--- src/rtl/alu_seq.sv ---
// Sequential signed ALU: single-cycle SUB/NAND/LONES/OHDEC/ADD plus a WIDTH-cycle shift-add MUL.
// Define ALU_SEQ_SAT_EN to saturate SUB/ADD/MUL results on overflow instead of wrapping.
module alu_seq #(
    parameter int WIDTH = 4
) (
    input  logic             i_clk,
    input  logic             i_rstn,
    input  logic             i_valid,
    input  logic [2:0]       i_oper,
    input  logic [WIDTH-1:0] i_arg0,
    input  logic [WIDTH-1:0] i_arg1,
    output logic             o_busy,
    output logic             o_valid,
    output logic [WIDTH-1:0] o_result,
    output logic [3:0]       o_flag
);

    localparam int MUL_CYC = WIDTH;
    localparam int CNTW    = (MUL_CYC > 1) ? $clog2(MUL_CYC) : 1;
    localparam int PW      = 2 * WIDTH;
    localparam int CW      = $clog2(PW + 1);
    localparam int IW      = $clog2(PW);
    localparam int MSB     = WIDTH - 1;

    localparam logic [2:0] OP_SUB   = 3'b000;
    localparam logic [2:0] OP_NAND  = 3'b001;
    localparam logic [2:0] OP_LONES = 3'b010;
    localparam logic [2:0] OP_OHDEC = 3'b011;
    localparam logic [2:0] OP_ADD   = 3'b100;
    localparam logic [2:0] OP_MUL   = 3'b101;

`ifdef ALU_SEQ_SAT_EN
    localparam logic [WIDTH-1:0] SMAX = {1'b0, {(WIDTH-1){1'b1}}};
    localparam logic [WIDTH-1:0] SMIN = {1'b1, {(WIDTH-1){1'b0}}};
`endif

    typedef enum logic {S_IDLE, S_MUL_RUN} state_t;

    state_t            r_state;
    logic              r_busy;
    logic              r_valid;
    logic [WIDTH-1:0]  r_result;
    logic [3:0]        r_flag;
    logic [PW-1:0]     r_mcand;
    logic [WIDTH-1:0]  r_mplier;
    logic [PW-1:0]     r_acc;
    logic              r_neg;
    logic [CNTW-1:0]   r_cnt;

    // Flag vector layout: [3] OVF, [2] POS, [1] NEG, [0] ERR.
    function automatic logic [3:0] make_flag(input logic [WIDTH-1:0] res,
                                             input logic err, input logic ovf);
        make_flag = {ovf, ~res[WIDTH-1] & (|res), res[WIDTH-1], err};
    endfunction

    logic [PW-1:0] w_cat;
    logic [CW-1:0] w_lones;
    logic          w_run;
    logic [CW-1:0] w_ones;
    logic [IW-1:0] w_idx;

    assign w_cat = {i_arg1, i_arg0};

    always_comb begin
        w_lones = '0;
        w_run   = 1'b1;
        w_ones  = '0;
        w_idx   = '0;
        for (int i = PW - 1; i >= 0; i--) begin
            w_run   = w_run & w_cat[i];
            w_lones = w_lones + CW'(w_run);
            if (w_cat[i]) begin
                w_ones = w_ones + CW'(1);
                w_idx  = w_idx | IW'(i);
            end
        end
    end

    logic [WIDTH-1:0] w_diff;
    logic [WIDTH-1:0] w_sum;
    logic [WIDTH-1:0] w_sc_res;
    logic             w_sc_err;
    logic             w_sc_ovf;

    assign w_diff = i_arg0 - i_arg1;
    assign w_sum  = i_arg0 + i_arg1;

    always_comb begin
        w_sc_res = '0;
        w_sc_err = 1'b0;
        w_sc_ovf = 1'b0;
        case (i_oper)
            OP_SUB: begin
                w_sc_res = w_diff;
                w_sc_ovf = (i_arg0[MSB] != i_arg1[MSB]) && (w_diff[MSB] != i_arg0[MSB]);
            end
            OP_NAND:  w_sc_res = ~(i_arg0 & i_arg1);
            OP_LONES: w_sc_res = WIDTH'(w_lones);
            OP_OHDEC: begin
                if (w_ones == CW'(1)) w_sc_res = WIDTH'(w_idx);
                else                  w_sc_err = 1'b1;
            end
            OP_ADD: begin
                w_sc_res = w_sum;
                w_sc_ovf = (i_arg0[MSB] == i_arg1[MSB]) && (w_sum[MSB] != i_arg0[MSB]);
            end
            default: w_sc_err = 1'b1;
        endcase
`ifdef ALU_SEQ_SAT_EN
        // On add/sub overflow the true result always carries the sign of A.
        if (w_sc_ovf) w_sc_res = i_arg0[MSB] ? SMIN : SMAX;
`endif
    end

    // Multiply magnitudes unsigned, then restore the sign on the final iteration.
    logic [WIDTH-1:0] w_abs0;
    logic [WIDTH-1:0] w_abs1;
    logic [PW-1:0]    w_mul_sum;
    logic [PW-1:0]    w_mul_prod;
    logic             w_mul_ovf;
    logic [WIDTH-1:0] w_mul_res;
    logic             w_mul_last;

    assign w_abs0     = i_arg0[MSB] ? -i_arg0 : i_arg0;
    assign w_abs1     = i_arg1[MSB] ? -i_arg1 : i_arg1;
    assign w_mul_sum  = r_acc + (r_mplier[0] ? r_mcand : {PW{1'b0}});
    assign w_mul_prod = r_neg ? -w_mul_sum : w_mul_sum;
    assign w_mul_ovf  = (|w_mul_prod[PW-1:MSB]) & ~(&w_mul_prod[PW-1:MSB]);
    assign w_mul_last = (r_cnt == CNTW'(MUL_CYC - 1));

    always_comb begin
        w_mul_res = w_mul_prod[WIDTH-1:0];
`ifdef ALU_SEQ_SAT_EN
        if (w_mul_ovf) w_mul_res = w_mul_prod[PW-1] ? SMIN : SMAX;
`endif
    end

    always_ff @(posedge i_clk or negedge i_rstn) begin
        if (!i_rstn) begin
            r_state  <= S_IDLE;
            r_busy   <= 1'b0;
            r_valid  <= 1'b0;
            r_result <= '0;
            r_flag   <= '0;
            r_mcand  <= '0;
            r_mplier <= '0;
            r_acc    <= '0;
            r_neg    <= 1'b0;
            r_cnt    <= '0;
        end else begin
            r_valid <= 1'b0;
            case (r_state)
                S_IDLE: begin
                    if (i_valid) begin
                        if (i_oper == OP_MUL) begin
                            r_mcand  <= {{WIDTH{1'b0}}, w_abs0};
                            r_mplier <= w_abs1;
                            r_acc    <= '0;
                            r_neg    <= i_arg0[MSB] ^ i_arg1[MSB];
                            r_cnt    <= '0;
                            r_busy   <= 1'b1;
                            r_state  <= S_MUL_RUN;
                        end else begin
                            r_result <= w_sc_res;
                            r_flag   <= make_flag(w_sc_res, w_sc_err, w_sc_ovf);
                            r_valid  <= 1'b1;
                        end
                    end
                end
                S_MUL_RUN: begin
                    r_acc    <= w_mul_sum;
                    r_mcand  <= r_mcand << 1;
                    r_mplier <= r_mplier >> 1;
                    r_cnt    <= r_cnt + CNTW'(1);
                    if (w_mul_last) begin
                        r_result <= w_mul_res;
                        r_flag   <= make_flag(w_mul_res, 1'b0, w_mul_ovf);
                        r_valid  <= 1'b1;
                        r_busy   <= 1'b0;
                        r_state  <= S_IDLE;
                    end
                end
                default: r_state <= S_IDLE;
            endcase
        end
    end

    assign o_busy   = r_busy;
    assign o_valid  = r_valid;
    assign o_result = r_result;
    assign o_flag   = r_flag;

endmodule

--- config.mk ---
export PLATFORM = asap7
export DESIGN_NAME = alu_seq
export DESIGN_NICKNAME = d
export VERILOG_FILES = /design/src/rtl/alu_seq.sv
export SDC_FILE = /design/constraint.sdc
export NUM_CORES = 1
export LEC_CHECK = 0
export ABC_AREA = 1
export BUFFER_PORTS_ARGS = -buffer_cell BUFx2_ASAP7_75t_R
export CAP_MARGIN = 20
export CORE_UTILIZATION = 37
export CORNER = BC
export CTS_CLUSTER_SIZE = 25
export DETAILED_ROUTE_END_ITERATION = 7
export PLACE_DENSITY = 0.53
export SYNTH_ARGS = -nofsm -noshare
export SYNTH_HDL_FRONTEND = slang
export SYNTH_SLANG_ARGS = --single-unit
--- constraint.sdc ---
# times in ps, capacitances in fF
create_clock -name i_clk -period 820 [get_ports i_clk]
set_input_delay 123 -clock i_clk [delete_from_list [all_inputs] [get_ports i_clk]]
set_output_delay 123 -clock i_clk [all_outputs]
set_load 5 [all_outputs]
==> impl_metrics.ini <==
[worst_setup_path]
cp-start-kind = flop
cpLargestDelayFamily = adder cells
cp.arrival_ps = 363
max_stage_delay_ps = 64
endpoint_kind = flop
worst_ep_required_time_ps = 844
critPathSlowestCell = DFFASRHQNx1
crit_type = reg2reg
path_cells = NOR2x1 > INVx1 > FAx1 > MAJx2 > OAI21x1 > FAx1 > INVx1 > FAx1 > NOR2x1 > OA211x2 > AOI21x1 > OAI21x1 > OAI21x1
cp_max_fo = 7
crit_buf_inv = 2

[global_routing]
grt_pass1_wl_microns = 1280
groute.usage.overall_pct = 6.476
gr-total-overflow = 0
grt_max_degree = 34
grt_pass1_vias = 2661

[clock_network]
cts_buffers = 5
postCtsSetupRepairBufs = 0
clkLatencyLatePin_ps = 38
path_clk_slew_ps = 23
cts.sinks = 33
htree_num_levels = 2
cts_buffer_depth = 2
cts_resized = 0
cts_root_buf = BUFx2
cts_tree = built
ctsHoldBuffers = 0

[drt]
antenna_left = 0
route.detailed.drc = 0
routedWlPerCell_microns = 1.732
drt-initial-drc-count = 84
via_count = 2717
viasPerCell = 6.161
first_pass_iters = 3
finalWirelength_microns = 764

[yosys]
syn_area_per_cell_sq_um = 0.1290
ys.flop_type = DFFASRHQNx1
syn_inst = 315
ys_async_sr_fraction_pct = 100.0
ys.warnings.count = 1
ys_ff_latch = 33
yosysSeqAreaShare_pct = 30.77
ys_types = 39
synth_area_sq_um = 40.65

[timing]
fmax_mhz = 2946
rsz0062_at_grt = no
worst_hold_slack_ps = 38.01
slew_headroom_pct = 63.48
fin_crit_sh_pct = 41.39
tightest_slew_ps = 116.8
finalHoldViolCount = 0
finalSetupViolCount = 0
layout_min_cycle_time_ps = 339.4
slew_viol_final = 0
fin_skew_ps = 3.193
tns_ps = 0

[outcome]
status = finished, final reports clean

[worst_hold_path]
hold_class = reg2reg

[cells_and_area]
diodes = 0
areaGrowthSynthToFinish_pct = 11.51
drive_above_1_share_pct = 22.74
layout.nets = 386

[floorplanning]
die-height_microns = 12.48
start_util_pct = 38.01
ioPinCount = 24
core_area_sq_um = 106.9
die_area_sq_um = 155.8
die_w_microns = 12.48
num_rows = 38

[pwr]
seqPwrFrac_pct = 31.9
powerDensity_mw_per_mm2 = 7551
sw_frac_of_total_pct = 44.40
power.share.clock_pct = 13.6
pwr-share-comb_pct = 54.5
p_switching_w = 0.0001520
internal_power_w = 0.0001903
leakage_nw = 22.31
vdd_drop_max_mv = 2.363

[placed_design]
port_buffers = 23
dp_hpwl_microns = 605.3
gp_congestion = 0.5190

[flow_run]
drv_cap = 0
==> logic make-up (layout without fill, tap and decap cells) <==
| logic type | count (synthesis) | count (layout) | synth area share [%] |
|---|---|---|---|
| other | 1 | 33 | 0.1076 |
| XOR/XNOR | 15 | 15 | 6.026 |
| AND/OR/NAND/NOR | 94 | 94 | 22.60 |
| adder cells (fa/ha/maj) | 10 | 10 | 4.663 |
| AO/OA/AOI/OAI | 88 | 88 | 25.36 |
| flip-flops | 33 | 33 | 30.77 |
| buffers and inverters | 74 | 92 | 10.47 |
==> final cells by class <==
cell class                 count  area (sq um)
sequential                    33         12.51
clock buffer                   8        0.9040
multi-input combinational    207         23.84
timing repair buffer          23         1.677
fill                         598         61.60
tap                           76         2.216
tie                           33         1.443
inverter                      61         2.741
==> synth_stat cells (all sizes together), types with 7 or more instances <==
master | count | area (sq um)
INV | 61 | 2.741
NOR2 | 38 | 3.558
DFFASRHQN | 33 | 12.51
NAND2 | 22 | 2.100
OAI21 | 18 | 2.100
AO21 | 16 | 1.400
AND3 | 14 | 1.225
AOI21 | 13 | 1.516
BUF | 13 | 1.516
AO22 | 12 | 1.575
AND2 | 11 | 0.9623
OA21 | 11 | 1.123
XOR2 | 11 | 1.793
FA | 8 | 1.633
AO221 | 7 | 1.021
==> final timing paths <==
kind,startpoint,endpoint,slack [ps],cells past startpoint
worst max-delay path,r_mplier[0],o_flag[3],481,13
worst min-delay path,o_flag[3],o_flag[3],38,1
worst max register to register,r_mplier[0],o_flag[3],481,13
worst min register to register,o_flag[3],o_flag[3],38,1
max in group asynchronous,i_rstn,r_acc[1],695,1
min in group asynchronous,i_rstn,r_cnt[0],97,1
==> per-stage QoR <==
stage | util [%] | setup WS, ps | total power (W) | instance area [sq um] | std cells
5_1_grt | 42.39 | 465.5 | 0.0003569 | 45.33 | 441
3_5_place_dp | 41.55 | 477.1 | 0.0002991 | 44.43 | 433
3_3_place_gp | 41.55 | 478.1 | 0.0002988 | 44.43 | 433
4_1_cts | 42.39 | 477.8 | 0.0003456 | 45.33 | 441
2_1_floorplan | - | 504.7 | 0.0002761 | 42.05 | 347
6_report | 42.39 | 480.6 | 0.0003423 | 45.33 | 441
==> worst register-to-register path, stage delays in order, from the launching register on <==
cell         delay (ps)
DFFASRHQNx1          64
NOR2x1               22
INVx1                16
FAx1                 29
MAJx2                28
OAI21x1              11
FAx1                 15
INVx1                17
FAx1                 52
NOR2x1               16
OA211x2              30
AOI21x1              10
OAI21x1               9
OAI21x1               6
==> sequential cells by signal, indices dropped and copies added (netlist names) <==
signal    count
r_acc         8
r_mcand       8
o_flag        4
r_mplier      4
o_result      3
r_cnt         2
o_busy        1
o_valid       1
r_neg         1
r_state       1
==> metal layers <==
layer	global-route usage (%)	part of all wire, %	wire [microns]
M2	14.63	41	311
M3	13.88	52	399
M4	1.335	4.6	35
M5	1.516	2.2	17
M6	0	0	0
M7	0	0	0
==> cells in the final DEF (no fill, tap or decap), types with 4 or more instances in the layout <==
master,instances
XOR2x2,9
OAI21x1,18
AND3x1,14
BUFx2,29
INVx1,58
TIEHIx1,33
AND2x2,11
AO221x1,7
OA21x2,11
DFFASRHQNx1,33
AO22x1,12
FAx1,8
NAND2x1,19
AO21x1,16
OA211x2,4
NOR2x2,4
NOR2x1,34
AOI21x1,13
OAI22x1,4
==> power groups by stage <==
stage | clock network (W) | registers, W | logic, W
finish | 0.0000466 | 0.000109 | 0.000187
global route | 0.0000490 | 0.000111 | 0.000197
CTS | 0.0000476 | 0.000110 | 0.000188
detailed placement | 0 | 0.000111 | 0.000188
global placement | 0 | 0.000111 | 0.000188
floorplan | 0 | 0.000103 | 0.000173
(Power assumes the default switching activity.)
